`config.mk`:
```
export PLATFORM = asap7
export DESIGN_NAME = exec_writeback_flat
export DESIGN_NICKNAME = d
export VERILOG_FILES = /design/src/rtl/cpu_pkg.sv /design/src/rtl/exec_writeback_if.sv /design/src/rtl/wb_skid_fifo.sv /design/src/rtl/exec_writeback.sv /design/src/flat_wrapper.sv
export SDC_FILE = /design/constraint.sdc
export NUM_CORES = 1
export LEC_CHECK = 0
export BUFFER_PORTS_ARGS = -buffer_cell BUFx4_ASAP7_75t_R
export CORE_MARGIN = 1.2
export CORE_UTILIZATION = 40
export CORNER = TC
export CTS_BUF_LIST = BUFx4_ASAP7_75t_R BUFx8_ASAP7_75t_R BUFx16f_ASAP7_75t_R
export CTS_CLUSTER_SIZE = 14
export DETAILED_ROUTE_END_ITERATION = 12
export GPL_TIMING_DRIVEN = 0
export PLACE_DENSITY_LB_ADDON = 0.05
export RECOVER_POWER = 50
export SETUP_SLACK_MARGIN = 40.0
export SLEW_MARGIN = 20
export SYNTH_ARGS = -nofsm -noshare
export SYNTH_HDL_FRONTEND = slang
export SYNTH_HIERARCHICAL = 1
export SYNTH_MINIMUM_KEEP_SIZE = 0
export SYNTH_SLANG_ARGS = --single-unit
```
`constraint.sdc`:
```
# times in ps, capacitances in fF
create_clock -name clk -period 535 [get_ports clk]
set_input_delay 107 -clock clk [delete_from_list [all_inputs] [get_ports clk]]
set_output_delay 107 -clock clk [all_outputs]
set_load 1 [all_outputs]
```
`src/rtl/cpu_pkg.sv`:
```
// Shared types and constants for the 8-bit CPU execute/writeback path.
// Holds the writeback entry layout and the flag-merge helper.
package cpu_pkg;

    localparam int DATA_W  = 8;
    localparam int RADDR_W = 2;

    localparam int FLAG_ZF = 0;
    localparam int FLAG_CF = 1;
    localparam int FLAG_OF = 2;
    localparam int FLAG_NF = 3;

    localparam logic [1:0] UNIT_ADD   = 2'd0;
    localparam logic [1:0] UNIT_LOGIC = 2'd1;
    localparam logic [1:0] UNIT_MUL   = 2'd2;
    localparam logic [1:0] UNIT_PASS  = 2'd3;

    // Flags returned for a unit select that names no real unit: ZF only.
    localparam logic [7:0] BAD_UNIT_FLAGS = 8'h01;

    typedef struct packed {
        logic [RADDR_W-1:0] rd;
        logic               wen;
        logic [3:0]         fmask;
        logic [DATA_W-1:0]  result;
        logic [3:0]         flags;
    } wb_entry_t;

    localparam int ENTRY_W = $bits(wb_entry_t);

    function automatic logic [3:0] merge_flags(input logic [3:0] cur,
                                               input logic [3:0] upd,
                                               input logic [3:0] mask);
        return (cur & ~mask) | (upd & mask);
    endfunction

endpackage

```
`src/rtl/exec_writeback_if.sv`:
```
// Execute-side, writeback-side and bypass signals of exec_writeback.
// Handshakes: a transfer happens on a rising edge where valid & ready are both 1; valid never waits on ready.
interface exec_writeback_if #(
    parameter int NUM_UNITS = 4
);
    import cpu_pkg::*;

    logic                          ex_valid;
    logic                          ex_ready;
    logic [1:0]                    ex_unit_sel;
    logic [NUM_UNITS*DATA_W-1:0]   ex_res_bus;
    logic [NUM_UNITS*8-1:0]        ex_flags_bus;
    logic [RADDR_W-1:0]            ex_rd;
    logic                          ex_wen;
    logic [3:0]                    ex_fmask;

    logic                          wb_valid;
    logic                          wb_ready;
    logic                          wb_we;
    logic [RADDR_W-1:0]            wb_rd;
    logic [DATA_W-1:0]             wb_data;
    logic [7:0]                    flags_q;

    logic [RADDR_W-1:0]            rs_addr;
    logic                          rs_hit;
    logic [DATA_W-1:0]             rs_data;

    modport slave (
        input  ex_valid, ex_unit_sel, ex_res_bus, ex_flags_bus, ex_rd, ex_wen, ex_fmask,
        input  wb_ready, rs_addr,
        output ex_ready, wb_valid, wb_we, wb_rd, wb_data, flags_q, rs_hit, rs_data
    );

    modport master (
        output ex_valid, ex_unit_sel, ex_res_bus, ex_flags_bus, ex_rd, ex_wen, ex_fmask,
        output wb_ready, rs_addr,
        input  ex_ready, wb_valid, wb_we, wb_rd, wb_data, flags_q, rs_hit, rs_data
    );

endinterface

```
`src/rtl/wb_skid_fifo.sv`:
```
// Two-entry in-order FIFO with a registered head; slot0 is always the head, slot1 the tail.
module wb_skid_fifo #(
    parameter int W = 8
) (
    input  logic         clk_i,
    input  logic         rst_i,
    input  logic         in_valid_i,
    output logic         in_ready_o,
    input  logic [W-1:0] in_data_i,
    output logic         out_valid_o,
    input  logic         out_ready_i,
    output logic [W-1:0] head_o,
    output logic [W-1:0] tail_o,
    output logic [1:0]   count_o
);

    logic [W-1:0] slot0_q, slot0_d;
    logic [W-1:0] slot1_q, slot1_d;
    logic [1:0]   count_q, count_d;
    logic         push, pop;

    // Ready depends only on stored occupancy, so a full FIFO refuses a push even while draining.
    assign in_ready_o  = (count_q != 2'd2);
    assign out_valid_o = (count_q != 2'd0);
    assign push        = in_valid_i & in_ready_o;
    assign pop         = out_valid_o & out_ready_i;

    always_comb begin
        slot0_d = slot0_q;
        slot1_d = slot1_q;
        count_d = count_q;
        case ({push, pop})
            2'b10: begin
                count_d = count_q + 2'd1;
                if (count_q == 2'd0) begin
                    slot0_d = in_data_i;
                end else begin
                    slot1_d = in_data_i;
                end
            end
            2'b01: begin
                count_d = count_q - 2'd1;
                slot0_d = slot1_q;
                slot1_d = '0;
            end
            // Push and pop together only happen at count 1: the new entry replaces the head.
            2'b11: begin
                slot0_d = in_data_i;
            end
            default: begin
            end
        endcase
    end

    always_ff @(posedge clk_i) begin
        if (rst_i) begin
            slot0_q <= '0;
            slot1_q <= '0;
            count_q <= 2'd0;
        end else begin
            slot0_q <= slot0_d;
            slot1_q <= slot1_d;
            count_q <= count_d;
        end
    end

    assign head_o  = slot0_q;
    assign tail_o  = slot1_q;
    assign count_o = count_q;

endmodule

```
`src/rtl/exec_writeback.sv`:
```
// Execute->writeback stage: selects the issuing unit's result/flags, buffers them, commits in order.
// Define FWD_BYPASS_EN to enable the rs_addr lookup into buffered entries.
module exec_writeback
    import cpu_pkg::*;
#(
    parameter int NUM_UNITS = 4
) (
    input logic              clk,
    input logic              rst,
    exec_writeback_if.slave  ex_if
);

    logic [DATA_W-1:0]  sel_res;
    logic [7:0]         sel_flags;
    wb_entry_t          in_entry;
    wb_entry_t          head;
    wb_entry_t          tail;
    logic [ENTRY_W-1:0] head_bits;
    logic [ENTRY_W-1:0] tail_bits;
    logic [1:0]         fifo_count;
    logic               fifo_out_valid;
    logic               commit;
    logic [3:0]         flags_lo_q, flags_lo_d;

    always_comb begin
        sel_res   = '0;
        sel_flags = BAD_UNIT_FLAGS;
        for (int k = 0; k < NUM_UNITS; k++) begin
            if (int'(ex_if.ex_unit_sel) == k) begin
                sel_res   = ex_if.ex_res_bus[k*DATA_W +: DATA_W];
                sel_flags = ex_if.ex_flags_bus[k*8 +: 8];
            end
        end
    end

    always_comb begin
        in_entry        = '0;
        in_entry.rd     = ex_if.ex_rd;
        in_entry.wen    = ex_if.ex_wen;
        in_entry.fmask  = ex_if.ex_fmask;
        in_entry.result = sel_res;
        in_entry.flags  = sel_flags[3:0];
    end

    wb_skid_fifo #(
        .W (ENTRY_W)
    ) u_fifo (
        .clk_i       (clk),
        .rst_i       (rst),
        .in_valid_i  (ex_if.ex_valid),
        .in_ready_o  (ex_if.ex_ready),
        .in_data_i   (in_entry),
        .out_valid_o (fifo_out_valid),
        .out_ready_i (ex_if.wb_ready),
        .head_o      (head_bits),
        .tail_o      (tail_bits),
        .count_o     (fifo_count)
    );

    assign head = wb_entry_t'(head_bits);
    assign tail = wb_entry_t'(tail_bits);

    assign commit         = fifo_out_valid & ex_if.wb_ready;
    assign ex_if.wb_valid = fifo_out_valid;
    assign ex_if.wb_we    = head.wen;
    assign ex_if.wb_rd    = head.rd;
    assign ex_if.wb_data  = head.result;

    // Architectural flags only change on commit, under the entry's own mask.
    always_comb begin
        flags_lo_d = flags_lo_q;
        if (commit) begin
            flags_lo_d = merge_flags(flags_lo_q, head.flags, head.fmask);
        end
    end

    always_ff @(posedge clk) begin
        if (rst) begin
            flags_lo_q <= 4'h0;
        end else begin
            flags_lo_q <= flags_lo_d;
        end
    end

    assign ex_if.flags_q = {4'b0000, flags_lo_q};

    logic unused_flags_hi;
    assign unused_flags_hi = ^sel_flags[7:4];

`ifdef FWD_BYPASS_EN
    logic hit_head, hit_tail;

    assign hit_head = (fifo_count != 2'd0) && head.wen && (head.rd == ex_if.rs_addr);
    assign hit_tail = (fifo_count == 2'd2) && tail.wen && (tail.rd == ex_if.rs_addr);

    // The tail is younger than the head, so it wins when both match.
    always_comb begin
        ex_if.rs_hit  = hit_head | hit_tail;
        ex_if.rs_data = '0;
        if (hit_tail) begin
            ex_if.rs_data = tail.result;
        end else if (hit_head) begin
            ex_if.rs_data = head.result;
        end
    end
`else
    logic unused_bypass;
    assign unused_bypass = ^{ex_if.rs_addr, tail_bits, fifo_count};
    assign ex_if.rs_hit  = 1'b0;
    assign ex_if.rs_data = '0;
`endif

endmodule

```
`src/flat_wrapper.sv`:
```
// flat-port wrapper written by rule: the top's interface ports become plain ports
module exec_writeback_flat import cpu_pkg::*;
#(
    parameter int NUM_UNITS = 4
)
  (clk, rst, ex_if_ex_valid, ex_if_ex_unit_sel, ex_if_ex_res_bus, ex_if_ex_flags_bus, ex_if_ex_rd, ex_if_ex_wen, ex_if_ex_fmask, ex_if_wb_ready, ex_if_rs_addr, ex_if_ex_ready, ex_if_wb_valid, ex_if_wb_we, ex_if_wb_rd, ex_if_wb_data, ex_if_flags_q, ex_if_rs_hit, ex_if_rs_data);
  exec_writeback_if #(.NUM_UNITS(NUM_UNITS)) ex_if_i ();
  input logic clk;
  input logic rst;
  input wire logic [$bits(ex_if_i.ex_valid)-1:0] ex_if_ex_valid;
  input wire logic [$bits(ex_if_i.ex_unit_sel)-1:0] ex_if_ex_unit_sel;
  input wire logic [$bits(ex_if_i.ex_res_bus)-1:0] ex_if_ex_res_bus;
  input wire logic [$bits(ex_if_i.ex_flags_bus)-1:0] ex_if_ex_flags_bus;
  input wire logic [$bits(ex_if_i.ex_rd)-1:0] ex_if_ex_rd;
  input wire logic [$bits(ex_if_i.ex_wen)-1:0] ex_if_ex_wen;
  input wire logic [$bits(ex_if_i.ex_fmask)-1:0] ex_if_ex_fmask;
  input wire logic [$bits(ex_if_i.wb_ready)-1:0] ex_if_wb_ready;
  input wire logic [$bits(ex_if_i.rs_addr)-1:0] ex_if_rs_addr;
  output wire logic [$bits(ex_if_i.ex_ready)-1:0] ex_if_ex_ready;
  output wire logic [$bits(ex_if_i.wb_valid)-1:0] ex_if_wb_valid;
  output wire logic [$bits(ex_if_i.wb_we)-1:0] ex_if_wb_we;
  output wire logic [$bits(ex_if_i.wb_rd)-1:0] ex_if_wb_rd;
  output wire logic [$bits(ex_if_i.wb_data)-1:0] ex_if_wb_data;
  output wire logic [$bits(ex_if_i.flags_q)-1:0] ex_if_flags_q;
  output wire logic [$bits(ex_if_i.rs_hit)-1:0] ex_if_rs_hit;
  output wire logic [$bits(ex_if_i.rs_data)-1:0] ex_if_rs_data;
  assign ex_if_i.ex_valid = ex_if_ex_valid;
  assign ex_if_i.ex_unit_sel = ex_if_ex_unit_sel;
  assign ex_if_i.ex_res_bus = ex_if_ex_res_bus;
  assign ex_if_i.ex_flags_bus = ex_if_ex_flags_bus;
  assign ex_if_i.ex_rd = ex_if_ex_rd;
  assign ex_if_i.ex_wen = ex_if_ex_wen;
  assign ex_if_i.ex_fmask = ex_if_ex_fmask;
  assign ex_if_i.wb_ready = ex_if_wb_ready;
  assign ex_if_i.rs_addr = ex_if_rs_addr;
  assign ex_if_ex_ready = ex_if_i.ex_ready;
  assign ex_if_wb_valid = ex_if_i.wb_valid;
  assign ex_if_wb_we = ex_if_i.wb_we;
  assign ex_if_wb_rd = ex_if_i.wb_rd;
  assign ex_if_wb_data = ex_if_i.wb_data;
  assign ex_if_flags_q = ex_if_i.flags_q;
  assign ex_if_rs_hit = ex_if_i.rs_hit;
  assign ex_if_rs_data = ex_if_i.rs_data;
  exec_writeback #(.NUM_UNITS(NUM_UNITS)) u_core (.clk(clk), .rst(rst), .ex_if(ex_if_i));
endmodule
```
`asap7_excerpts/config.mk`:
```
# Some lines of asap7/config.mk
# A value set with ?= is a default, which the design's own settings replace.
export DONT_USE_CELLS          = *x1p*_ASAP7* *xp*_ASAP7*
export DONT_USE_CELLS          += SDF* ICG*
export PLACE_DENSITY ?= 0.60
export MIN_ROUTING_LAYER       ?= M2
export MIN_CLK_ROUTING_LAYER   ?= M4
export MAX_ROUTING_LAYER       ?= M7
```
`asap7_excerpts/tech.lef`:
```
# Some lines of asap7/lef/asap7_tech_1x_201209.lef
LAYER M2
  TYPE ROUTING ;
  DIRECTION HORIZONTAL ;
  WIDTH 0.018 ;
  PITCH 0.045 0.036 ;
END M2
LAYER M3
  TYPE ROUTING ;
  DIRECTION VERTICAL ;
  PITCH 0.036 ;
  WIDTH 0.018 ;
END M3
LAYER M4
  TYPE ROUTING ;
  DIRECTION HORIZONTAL ;
  PITCH 0.048 ;
  WIDTH 0.024 ;
END M4
LAYER M5
  TYPE ROUTING ;
  DIRECTION VERTICAL ;
  PITCH 0.048 ;
  WIDTH 0.024 ;
END M5
LAYER M6
  TYPE ROUTING ;
  DIRECTION HORIZONTAL ;
  PITCH 0.064 ;
  WIDTH 0.032 ;
END M6
LAYER M7
  TYPE ROUTING ;
  DIRECTION VERTICAL ;
  PITCH 0.064 ;
  WIDTH 0.032 ;
  TYPE ROUTING ;
  DIRECTION VERTICAL ;
END M7
# Some lines of asap7/lef/asap7sc7p5t_28_R_1x_220121a.lef
SITE asap7sc7p5t
  CLASS CORE ;
  SIZE 0.054 BY 0.270 ;
END asap7sc7p5t
```
`asap7_excerpts/setRC.tcl`:
```
# Some lines of asap7/setRC.tcl
# kohm/um and fF/um, for estimates until the routed wires are extracted.
set_layer_rc -layer M2 -resistance 4.62311E-02 -capacitance 1.84542E-01
set_layer_rc -layer M3 -resistance 3.63251E-02 -capacitance 1.53955E-01
set_layer_rc -layer M4 -resistance 2.03083E-02 -capacitance 1.89434E-01
set_layer_rc -layer M5 -resistance 1.93005E-02 -capacitance 1.71593E-01
set_layer_rc -layer M6 -resistance 1.18619E-02 -capacitance 1.76146E-01
set_layer_rc -layer M7 -resistance 1.25311E-02 -capacitance 1.47030E-01
set_wire_rc -signal -resistance 3.23151E-02 -capacitance 1.73323E-01
set_wire_rc -clock -resistance 5.13971E-02 -capacitance 1.44549E-01
```
`asap7_excerpts/cells.lib`:
```
/* Parts of the Liberty data used for synthesis and timing (excerpt, values as in the source).
   Cells: for some kinds of gate, the type with the most instances after synthesis (run 1). Some
   cells of the worst setup path after layout (run 1) are included. Delay tables are given for some
   arcs of that path. The other tables are samples, cut to their first index points. All files have
   the units and conditions of the first. Other cells, attributes and tables are omitted. */
/* asap7/lib/NLDM/asap7sc7p5t_INVBUF_RVT_TT_nldm_220122.lib.gz */
library (asap7sc7p5t_INVBUF_RVT_TT_nldm_211120) {
  delay_model : table_lookup;
  capacitive_load_unit (1,ff);
  leakage_power_unit : "1pW";
  time_unit : "1ps";
  voltage_unit : "1V";
  input_threshold_pct_fall : 50;
  input_threshold_pct_rise : 50;
  nom_temperature : 25;
  nom_voltage : 0.7;
  output_threshold_pct_fall : 50;
  output_threshold_pct_rise : 50;
  slew_lower_threshold_pct_fall : 10;
  slew_lower_threshold_pct_rise : 10;
  slew_upper_threshold_pct_fall : 90;
  slew_upper_threshold_pct_rise : 90;
  operating_conditions (PVT_0P7V_25C) {
    process : 1;
    temperature : 25;
    voltage : 0.7;
  }
  lu_table_template (delay_template_7x7_x1) {
    variable_1 : input_net_transition;
    variable_2 : total_output_net_capacitance;
  }
  cell (BUFx4_ASAP7_75t_R) {
    area : 0.10206;
    pin (Y) {
      direction : output;
      function : "A";
      timing () {
        related_pin : "A";
        timing_sense : positive_unate;
        timing_type : combinational;
        cell_rise (delay_template_7x7_x1) {
          index_1 ("5, 10, 20, 40, 80, 160, 320");
          index_2 ("2.88, 5.76, 11.52, 23.04, 46.08, 92.16, 184.32");
          values ( \
            "23.7587, 27.5835, 34.109, 46.0553, 69.2477, 115.287, 207.132", \
            "25.4088, 29.4016, 35.8348, 47.7925, 71.0026, 117.017, 208.998", \
            "28.9771, 32.7854, 39.2986, 51.2578, 74.4463, 120.468, 212.361", \
            "35.6106, 39.4194, 45.9622, 57.8366, 80.9503, 126.823, 218.753", \
            "45.6689, 49.6695, 56.3117, 68.2579, 91.2404, 137.248, 229.125", \
            "59.2667, 63.6185, 70.3686, 82.6114, 105.562, 151.419, 242.973", \
            "76.7032, 81.6944, 89.2514, 101.57, 124.54, 170.265, 262.29" \
          );
        }
      }
    }
    pin (A) {
      direction : input;
      capacitance : 0.538751;
    }
  }
  cell (INVx1_ASAP7_75t_R) {
    area : 0.04374;
    leakage_power () {
      value : 51.1588;
    }
    pin (Y) {
      direction : output;
      function : "!A";
      timing () {
        related_pin : "A";
        timing_sense : negative_unate;
        timing_type : combinational;
        cell_rise (delay_template_7x7_x1) {
          index_1 ("5, 10, 20, 40, 80, 160, 320");
          index_2 ("0.72, 1.44, 2.88, 5.76, 11.52, 23.04, 46.08");
          values ( \
            "6.90715, 9.84125, 15.5755, 26.9756, 49.6911, 95.0852, 185.841", \
            "8.69936, 11.6159, 17.3129, 28.738, 51.4415, 96.774, 187.526", \
            "11.5932, 15.2686, 21.1646, 32.4575, 55.0418, 100.506, 191.151", \
            "15.6899, 20.6986, 28.2361, 39.9619, 62.513, 107.798, 198.791", \
            "21.0838, 28.1233, 38.7407, 54.3196, 77.9532, 123.03, 213.516", \
            "28.5652, 38.3047, 53.061, 74.7708, 106.1, 154.007, 243.749", \
            "38.8422, 52.0426, 72.259, 102.852, 146.785, 210.057, 305.864" \
          );
        }
      }
    }
    pin (A) {
      direction : input;
      capacitance : 0.619928;
    }
  }
}
/* asap7/lib/NLDM/asap7sc7p5t_OA_RVT_TT_nldm_211120.lib.gz */
library (asap7sc7p5t_OA_RVT_TT_nldm_211120) {
  cell (OA211x2_ASAP7_75t_R) {
    area : 0.11664;
    leakage_power () {
      value : 158.446;
    }
    pin (Y) {
      direction : output;
      function : "(A1 * B * C) + (A2 * B * C)";
    }
    pin (A1) {
      direction : input;
      capacitance : 0.488092;
    }
    pin (A2) {
      direction : input;
      capacitance : 0.516908;
    }
    pin (B) {
      direction : input;
      capacitance : 0.393812;
    }
    pin (C) {
      direction : input;
      capacitance : 0.404454;
    }
  }
}
/* asap7/lib/NLDM/asap7sc7p5t_SEQ_RVT_TT_nldm_220123.lib */
library (asap7sc7p5t_SEQ_RVT_TT_nldm_220123) {
  power_lut_template (passive_power_template_7x1) {
    variable_1 : input_transition_time;
  }
  cell (DFFHQNx1_ASAP7_75t_R) {
    area : 0.2916;
    leakage_power () {
      value : 229.737;
    }
    pin (QN) {
      direction : output;
      function : "IQN";
    }
    pin (CLK) {
      direction : input;
      capacitance : 0.474736;
      internal_power () {
        when : "(!D * !QN)";
        fall_power (passive_power_template_7x1) {
          index_1 ("5, 10");
          values ( \
            "0.573837, 0.570405" \
          );
        }
      }
    }
    pin (D) {
      direction : input;
      capacitance : 0.558822;
    }
    ff (IQN,IQNN) {
      clocked_on : "CLK";
      next_state : "!D";
    }
  }
}
/* asap7/lib/NLDM/asap7sc7p5t_SIMPLE_RVT_TT_nldm_211120.lib.gz */
library (asap7sc7p5t_SIMPLE_RVT_TT_nldm_211120) {
  power_lut_template (power_template_7x7_x1) {
    variable_1 : input_transition_time;
    variable_2 : total_output_net_capacitance;
  }
  cell (NAND2x1_ASAP7_75t_R) {
    area : 0.08748;
    leakage_power () {
      value : 91.2355;
    }
    pin (Y) {
      direction : output;
      function : "(!A) + (!B)";
      internal_power () {
        related_pin : "B";
        rise_power (power_template_7x7_x1) {
          index_1 ("5, 10, 20");
          index_2 ("0.72, 1.44, 2.88");
          values ( \
            "0.193895, 0.201608, 0.207855", \
            "0.186267, 0.19231, 0.1993", \
            "0.178721, 0.183319, 0.190284" \
          );
        }
      }
    }
    pin (A) {
      direction : input;
      capacitance : 0.990183;
    }
    pin (B) {
      direction : input;
      capacitance : 0.990331;
    }
  }
}
```
---- Cells and area after synthesis (run 1), for the excerpt's cell types ----
instances and area
  cell type                      count  area (sq um)
  INVx1                          90     3.937
  NAND2x1                        48     4.199
  DFFHQNx1                       44     12.830
  OA211x2                        29     3.383
  BUFx4                          1      0.102
  types not in the excerpt (27)  175    21.141
  all cells                      387    45.592

---- Cell delays on the worst setup path of the routed design (run 1) ----
Extracted parasitics: loads include the wires, and delays are computed at the effective capacitance, not at the whole load.
launch
  path type ............................... register -> output
  clock arrival at the launching flip-flop .. 56.6 ps
arcs
  cell type  arc      edge in and out  wire delay to the input (ps)  input transition (ps)  fanout  output load (fF)  cell delay (ps)  arrival at the output (ps)
  DFFHQNx1   CLK->QN  rise->fall       0.0                           24.3                   6       4.78              73.1             129.7
  AND2x2     A->Y     fall->fall       0.2                           49.7                   2       1.69              35.0             164.9
  INVx1      A->Y     fall->rise       0.1                           12.0                   4       3.57              20.7             185.6
  BUFx4      A->Y     rise->rise       0.1                           35.2                   1       1.50              32.1             217.9
end of the path
  arrival ................................. 218.1 ps
  required time ........................... 428.0 ps
  setup slack ............................. 209.9 ps

==> results.sh, run 1 <==
export IMPL_fin_crit_ps=325
export IMPL_die_area_um2=168
export IMPL_initial_utilization_pct=41.4
export IMPL_routed_wl_m3_um=440
export IMPL_setup_viol_count_final=0
export IMPL_numCtsBuffers=5
export IMPL_rows=38
export IMPL_grt_pass1_wl_um=1550
export IMPL_power_switching_w=0.0000748
export IMPL_fillers=631
export IMPL_cts_tree="done"
export IMPL_totalWireLength_um=968
export IMPL_routabilityCongestion=0.546
export IMPL_min_to="u_core/u_fifo/head_o[2]"
export IMPL_drv_slew=0
export IMPL_cp_required_ps=428
export IMPL_stdcell_area_um2=55.2
export IMPL_dp_hpwl_um=760
export IMPL_holdWs_ps=60.9
export IMPL_rr_startpoint="u_core/u_fifo/count_o[1]"
export IMPL_cts_buffer_depth=2
export IMPL_dieWidth_um=13.0
export IMPL_swShare_pct=29.4
export IMPL_drive_above_1_share_pct=47.0
export IMPL_routedWlPerCell_um=1.80
export IMPL_report_final_hold_viol_count=0
export IMPL_multiInputGateArea_um2=23.5
export IMPL_coreArea_um2=108
export IMPL_drtIter0Drc=40
export IMPL_groute_usage_overall_pct=7.22
export IMPL_gr_total_overflow=0
export IMPL_critPathMaxFanout=6
export IMPL_end_kind="primary output"
export IMPL_die_height_um=13.0
export IMPL_p_clk_share_pct=23.6
export IMPL_layout_common_cells="81 x BUFx4, 73 x INVx1, 48 x NAND2x1"
export IMPL_rrSetupSlack_ps=260
export IMPL_antenna_left=0
export IMPL_finish_utilization_pct=51.1
export IMPL_startpoint_type="register"
export IMPL_via_per_inst=6.12
export IMPL_clock_latency_ps=57
export IMPL_syn_inst=368
export IMPL_postPlaceCellArea_um2=55.2
export IMPL_cellLeakagePower_nw=48.1
export IMPL_ios=109
export IMPL_port_buffers=75
export IMPL_final_nets=541
export IMPL_max_cap_viol_count=0
export IMPL_status="complete, no violations"
export IMPL_syn_area_um2=44.8
export IMPL_first_global_vias=3267
export IMPL_clk_pin_slew_ps=24
export IMPL_cts_hold_buffers=0
export IMPL_drt_m2_wl_um=374
export IMPL_layout_commonest_cell="BUFx4"
export IMPL_cts_resized=0
export IMPL_power_density_nw_per_um2=4610
export IMPL_vias=3292
export IMPL_finalSetupTns_ps=0
export IMPL_slew_headroom_pct=67.5
export IMPL_firstDrtPassIters=4
export IMPL_h_tree_depth=2
export IMPL_power_frac_comb_pct=32.8
export IMPL_hold_path_depth=1
export IMPL_drcViolationCount=0
export IMPL_n_antenna_cell=0
export IMPL_worstMarginPinSlew_ps=104
export IMPL_p_int_w=0.000180
export IMPL_fin_crit_sh_pct=60.8
export IMPL_clock_sinks=44
export IMPL_wl_m4_um=114
export IMPL_post_cts_setup_buffers=0
export IMPL_grt_max_degree=13
export IMPL_rsz0062_at_grt="false"
export IMPL_ff2ff_path_depth=6
export IMPL_yosysWarnings=34
export IMPL_hold_start="u_core/u_fifo/head_o[2]"
export IMPL_vdd_drop_max_mv=2.21
export IMPL_cts_root_buffer="BUFx4"
export IMPL_critPathArrivalTime_ps=218
export IMPL_reg2reg_to="u_core/u_fifo/head_o[13]"
export IMPL_fmax_mhz=3080
export IMPL_syn_to_final_growth_pct=23.3
export IMPL_path_class="register to primary output"
export IMPL_regArea_um2=12.8
export IMPL_hp_class="register to register"
export IMPL_pwr_share_seq_pct=43.6
export IMPL_skew_ps=2.91
export IMPL_postSynthAreaPerCell_um2=0.122
-- per-layer routing --
layer / part of all wire, % / track usage (%)
M2: 39 / 15.1
M3: 45 / 13.9
M4: 12 / 4.10
M5: 4.1 / 2.41
M6: 0 / 0
M7: 0 / 0
-- worst max path at each step --
stage | startpoint | to | slack (ps) | cells after the start
detailed placement | ex_if_ex_unit_sel[0] | u_core/u_fifo/tail_o[5] | 214 | 8
floorplan | ex_if_ex_unit_sel[0] | u_core/u_fifo/tail_o[10] | 254 | 7
global placement | ex_if_ex_unit_sel[0] | u_core/u_fifo/tail_o[5] | 213 | 8
finish | u_core/u_fifo/count_o[1] | ex_if_wb_valid | 210 | 3
global route | u_core/u_fifo/count_o[1] | ex_if_wb_valid | 197 | 3
CTS | u_core/u_fifo/count_o[1] | ex_if_ex_ready | 220 | 4
-- power groups by stage --
stage	sequential (W)	combinational, W	clock [W]
after floorplan	0.000114	0.0000619	0
after global routing	0.000111	0.0000883	0.0000638
final	0.000111	0.0000835	0.0000602
after global placement	0.000115	0.0000865	0
after detailed placement	0.000115	0.0000870	0
after CTS	0.000111	0.0000871	0.0000613
-- critical path, stage by stage (launching register included) --
cell and delay, ps:
DFFHQNx1 73, AND2x2 35, INVx1 21, BUFx4 32
-- registers in the layout, summed over array words and instances (netlist names) --
signal / flops
u_core/u_fifo/tail_o: 19
u_core/u_fifo/head_o: 19
u_core/flags_lo_q: 4
u_core/u_fifo/count_o: 2
-- metrics by stage --
step	total power (W)	instances	worst slack [ps]
floorplan	0.000176	380	254
global placement	0.000202	531	213
detailed placement	0.000202	531	214
CTS	0.000259	538	220
global route	0.000263	538	197
finish	0.000255	538	210
-- cell type report --
type                       count  area share, %
tap                           76           4.01
inverter                      75           6.02
buffer                        43           7.71
tie                           13           1.03
timing repair buffer          75           13.9
sequential                    44           23.2
multi-input combinational    205           42.6
clock buffer                   7           1.56
(Power assumes the default switching activity.)
==> run 2, diff against run 1 <==
==> constraint.sdc (replaced) <==
# times in ps, capacitances in fF
create_clock -name clk -period 284 [get_ports clk]
set_input_delay 56.8 -clock clk [delete_from_list [all_inputs] [get_ports clk]]
set_output_delay 56.8 -clock clk [all_outputs]
set_load 1 [all_outputs]
==> results.sh, run 2 (synthesized netlist as in run 1, its figures left out) <==
export IMPL_crit_path_top_delay_cell="DFFHQNx2"
export IMPL_cpPeakStageDelay_ps=73
export IMPL_die_height_um=13.0
export IMPL_port_buffers=75
export IMPL_hp_class="input pin to register"
export IMPL_worstMarginPinSlew_ps=64.6
export IMPL_drtIter0Drc=48
export IMPL_clk_pin_slew_ps=24
export IMPL_critPathMaxFanout=6
export IMPL_power_density_nw_per_um2=8600
export IMPL_layout_commonest_cell="BUFx4"
export IMPL_h_tree_depth=2
export IMPL_cts_buffer_depth=2
export IMPL_antenna_left=0
export IMPL_coreArea_um2=108
export IMPL_dp_hpwl_um=760
export IMPL_cp_required_ps=329
export IMPL_setup_viol_count_final=0
export IMPL_numCtsBuffers=5
export IMPL_cp_common_cell="BUFx6f"
export IMPL_fin_total_pwr_w=0.000500
export IMPL_drcViolationCount=0
export IMPL_cts_hold_buffers=0
export IMPL_final_nets=560
export IMPL_cp_cell_sequence="BUFx2 -> INVx1 -> AO211x2 -> BUFx6f -> BUFx12f -> BUFx6f -> NAND2x1 -> AOI221x1"
export IMPL_power_switching_w=0.000146
export IMPL_status="complete, no violations"
export IMPL_first_global_vias=3294
export IMPL_rows=38
export IMPL_p_int_w=0.000354
export IMPL_end_kind="register"
export IMPL_drive_above_1_share_pct=49.9
export IMPL_fin_crit_ps=257
export IMPL_clock_sinks=44
export IMPL_cellLeakagePower_nw=53.7
export IMPL_report_final_hold_viol_count=0
export IMPL_p_clk_share_pct=22.8
export IMPL_rrSetupSlack_ps=27
export IMPL_dieWidth_um=13.0
export IMPL_fin_ws_ps=26.9
export IMPL_power_frac_comb_pct=35.4
export IMPL_path_class="register to register"
export IMPL_vias=3353
export IMPL_slew_headroom_pct=79.8
export IMPL_grt_max_degree=13
export IMPL_skew_ps=2.96
export IMPL_grt_pass1_wl_um=1550
export IMPL_post_place_ws_ps=13.4
export IMPL_firstDrtPassIters=4
export IMPL_cts_tree="done"
export IMPL_routedWlPerCell_um=1.75
export IMPL_n_antenna_cell=0
export IMPL_initial_utilization_pct=41.4
export IMPL_rsz0062_at_grt="true"
export IMPL_multiInputGateArea_um2=23.7
export IMPL_via_per_inst=6.02
export IMPL_totalWireLength_um=977
export IMPL_finalSetupTns_ps=0
export IMPL_die_area_um2=168
export IMPL_clock_latency_ps=57
export IMPL_path_delay_family="buffers and inverters"
export IMPL_swShare_pct=29.2
export IMPL_vdd_drop_max_mv=4.28
export IMPL_path_buf_inv=5
export IMPL_pwr_share_seq_pct=41.8
export IMPL_critPathArrivalTime_ps=302
export IMPL_holdWs_ps=34.6
export IMPL_groute_usage_overall_pct=7.25
export IMPL_fillers=620
export IMPL_layout_common_cells="79 x BUFx4, 71 x INVx1, 48 x NAND2x1"
export IMPL_regArea_um2=12.9
export IMPL_gr_total_overflow=0
export IMPL_max_cap_viol_count=0
export IMPL_finish_utilization_pct=53.8
export IMPL_drv_slew=0
export IMPL_startpoint_type="register"
export IMPL_syn_to_final_growth_pct=29.9
export IMPL_ios=109
export IMPL_cts_root_buffer="BUFx4"
export IMPL_routabilityCongestion=0.546
export IMPL_fmax_mhz=3890
export IMPL_fin_crit_sh_pct=90.5
==> run 2: timing repair <==
item,4_1_cts,5_1_grt
pin swaps,1,2
setup endpoints to repair,2,20
gates cloned,0,1
setup buffers,5,13
resized for setup,6,5
==> run 2: worst paths after layout <==
path,cells past startpoint,start,end
worst max-delay path,8,u_core/u_fifo/count_o[0],u_core/u_fifo/head_o[11]
worst max register to register,8,u_core/u_fifo/count_o[0],u_core/u_fifo/head_o[11]
worst min-delay path,3,ex_if_ex_fmask[0],u_core/u_fifo/head_o[12]
worst min register to register,1,u_core/u_fifo/head_o[2],u_core/u_fifo/head_o[2]
==> run 2: area by class of cell <==
cell class / count / area share [%]
multi-input combinational: 205 / 40.7
tie: 13 / 0.978
clock buffer: 7 / 1.48
sequential: 44 / 22.1
tap: 76 / 3.81
buffer: 43 / 8.25
timing repair buffer: 94 / 16.8
inverter: 75 / 5.84
==> run 2: power by group through the flow <==
stage | logic [W] | clock network [W] | registers [W]
after global routing | 0.000186 | 0.000120 | 0.000210
after CTS | 0.000167 | 0.000116 | 0.000209
after floorplan | 0.000117 | 0 | 0.000216
after detailed placement | 0.000164 | 0 | 0.000217
after global placement | 0.000163 | 0 | 0.000217
final | 0.000177 | 0.000114 | 0.000209
==> run 2: stage by stage <==
step	cells	cell area, um^2
detailed placement	531	55.2
floorplan	380	45.3
finish	557	58.1
global route	557	58.1
CTS	543	56.6
global placement	531	55.2
==> run 2: routing by layer <==
metal	routed length (um)	vias to the layer above	track usage, %	share of wire (%)
M7	0	-	0	0
M6	0	0	0	0
M5	40	0	2.41	4.1
M4	111	38	4.10	11
M3	448	168	14.0	46
M2	377	1723	15.1	39
M1	-	1424	-	-
==> run 2: worst register-to-register path, stage delays in order (launching register included) <==
cell and delay (ps):
DFFHQNx2 73, BUFx2 29, INVx1 19, AO211x2 39, BUFx6f 23, BUFx12f 19, BUFx6f 17, NAND2x1 10
AOI221x1 15
==> run 3, diff against run 2 <==
==> constraint.sdc (replaced) <==
# times in ps, capacitances in fF
create_clock -name clk -period 300 [get_ports clk]
set_input_delay 60 -clock clk [delete_from_list [all_inputs] [get_ports clk]]
set_output_delay 60 -clock clk [all_outputs]
set_load 1 [all_outputs]
==> results.sh, run 3 (synthesized netlist as in run 1, its figures left out) <==
export IMPL_rr_startpoint="u_core/u_fifo/count_o[0]"
export IMPL_clock_sinks=44
export IMPL_wl_m4_um=114
export IMPL_numCtsBuffers=5
export IMPL_power_switching_w=0.000135
export IMPL_drive_above_1_share_pct=48.4
export IMPL_power_frac_comb_pct=33.8
export IMPL_end_kind="register"
export IMPL_max_cap_viol_count=0
export IMPL_drt_m2_wl_um=370
export IMPL_finalSetupTns_ps=0
export IMPL_fin_crit_sh_pct=87.7
export IMPL_grt_max_degree=13
export IMPL_hold_start="ex_if_ex_rd[0]"
export IMPL_port_buffers=75
export IMPL_cts_buffer_depth=2
export IMPL_totalWireLength_um=966
export IMPL_hold_path_depth=3
export IMPL_first_global_vias=3286
export IMPL_rrSetupSlack_ps=37
export IMPL_critPathMaxFanout=10
export IMPL_fillers=622
export IMPL_fin_ws_ps=37.0
export IMPL_layout_commonest_cell="BUFx4"
export IMPL_via_per_inst=6.07
export IMPL_p_int_w=0.000326
export IMPL_pwr_share_seq_pct=42.9
export IMPL_skew_ps=2.98
export IMPL_antenna_left=0
export IMPL_firstDrtPassIters=4
export IMPL_final_nets=546
export IMPL_grt_pass1_wl_um=1550
export IMPL_setup_viol_count_final=0
export IMPL_regArea_um2=12.9
export IMPL_fmax_mhz=3800
export IMPL_hp_class="input pin to register"
export IMPL_status="complete, no violations"
export IMPL_groute_usage_overall_pct=7.25
export IMPL_drtIter0Drc=38
export IMPL_vdd_drop_max_mv=3.96
export IMPL_die_height_um=13.0
export IMPL_holdWs_ps=38.0
export IMPL_startpoint_type="register"
export IMPL_dp_hpwl_um=760
export IMPL_cellLeakagePower_nw=50.6
export IMPL_ff2ff_path_depth=6
export IMPL_rsz0062_at_grt="true"
export IMPL_routed_wl_m3_um=440
export IMPL_gr_total_overflow=0
export IMPL_drv_slew=0
export IMPL_coreArea_um2=108
export IMPL_drcViolationCount=0
export IMPL_placed_cells=531
export IMPL_n_antenna_cell=0
export IMPL_path_class="register to register"
export IMPL_syn_to_final_growth_pct=26.0
export IMPL_reg2reg_to="u_core/u_fifo/tail_o[8]"
export IMPL_multiInputGateArea_um2=23.7
export IMPL_worstMarginPinSlew_ps=104
export IMPL_slew_headroom_pct=67.5
export IMPL_cts_tree="done"
export IMPL_p_clk_share_pct=23.4
export IMPL_critPathArrivalTime_ps=307
export IMPL_clk_pin_slew_ps=24
export IMPL_swShare_pct=29.4
export IMPL_initial_utilization_pct=41.4
export IMPL_final_cells=543
export IMPL_vias=3296
export IMPL_rows=38
export IMPL_power_density_nw_per_um2=8180
export IMPL_routedWlPerCell_um=1.78
export IMPL_layout_common_cells="81 x BUFx4, 71 x INVx1, 48 x NAND2x1"
export IMPL_cts_root_buffer="BUFx4"
export IMPL_clock_latency_ps=57
export IMPL_h_tree_depth=2
export IMPL_finish_utilization_pct=52.2
export IMPL_cp_required_ps=344
export IMPL_die_area_um2=168
export IMPL_ios=109
export IMPL_routabilityCongestion=0.546
export IMPL_dieWidth_um=13.0
export IMPL_report_final_hold_viol_count=0
export IMPL_post_place_ws_ps=26.2
export IMPL_min_to="u_core/u_fifo/head_o[17]"
export IMPL_fin_crit_ps=263
[run 3: worst max-delay path by stage]
stage	from	endpoint	slack, ps
6_report	u_core/u_fifo/count_o[0]	u_core/u_fifo/tail_o[8]	37
5_1_grt	u_core/u_fifo/count_o[0]	u_core/u_fifo/tail_o[8]	27
4_1_cts	u_core/u_fifo/count_o[1]	ex_if_ex_ready	42
3_5_place_dp	ex_if_ex_unit_sel[0]	u_core/u_fifo/tail_o[5]	26
3_3_place_gp	ex_if_ex_unit_sel[0]	u_core/u_fifo/tail_o[5]	25
2_1_floorplan	ex_if_ex_unit_sel[0]	u_core/u_fifo/tail_o[10]	66
[run 3: metrics by stage]
step	cell area (um^2)	total power (W)
after global placement	55.2	0.000360
after global routing	56.4	0.000476
after detailed placement	55.2	0.000360
after CTS	56.2	0.000463
after floorplan	45.3	0.000314
final	56.4	0.000461
[run 3: cell type report]
| cell class | instances | share of cell area, % |
|---|---|---|
| clock buffers | 7 | 1.53 |
| multi-input cells | 205 | 42.0 |
| tie cells | 13 | 1.01 |
| well taps | 76 | 3.93 |
| repair buffers | 80 | 14.3 |
| inverters | 75 | 6.05 |
| flip-flops and latches | 44 | 22.8 |
| plain buffers | 43 | 8.38 |
[run 3: repair_timing]
item,4_1_cts,5_1_grt
setup buffers,2,3
gates resized for setup,2,1
hold buffers,0,0
pin swaps,0,1
endpoints found under the setup margin,2,1
[run 3: layer usage]
metal / vias up / track usage, % / share of wire, %
M7: - / 0 / 0
M5: 0 / 2.41 / 4.2
M4: 40 / 4.10 / 12
M1: 1396 / - / -
M6: 0 / 0 / 0
M3: 168 / 14.0 / 46
M2: 1692 / 15.1 / 38
[run 3: critical path: stages, from the launching register on]
cell and delay (ps):
DFFHQNx2 70, BUFx2 29, INVx3 10, AO22x1 25, BUFx2 39, BUFx2 51
OAI21x1 22
[run 3: power by group through the flow]
| stage | Combinational, W | Clock [W] | Sequential, W |
|---|---|---|---|
| 2_1_floorplan | 0.000110 | 0 | 0.000204 |
| 4_1_cts | 0.000156 | 0.000109 | 0.000198 |
| 6_report | 0.000156 | 0.000108 | 0.000198 |
| 3_5_place_dp | 0.000155 | 0 | 0.000205 |
| 3_3_place_gp | 0.000154 | 0 | 0.000205 |
| 5_1_grt | 0.000164 | 0.000114 | 0.000198 |
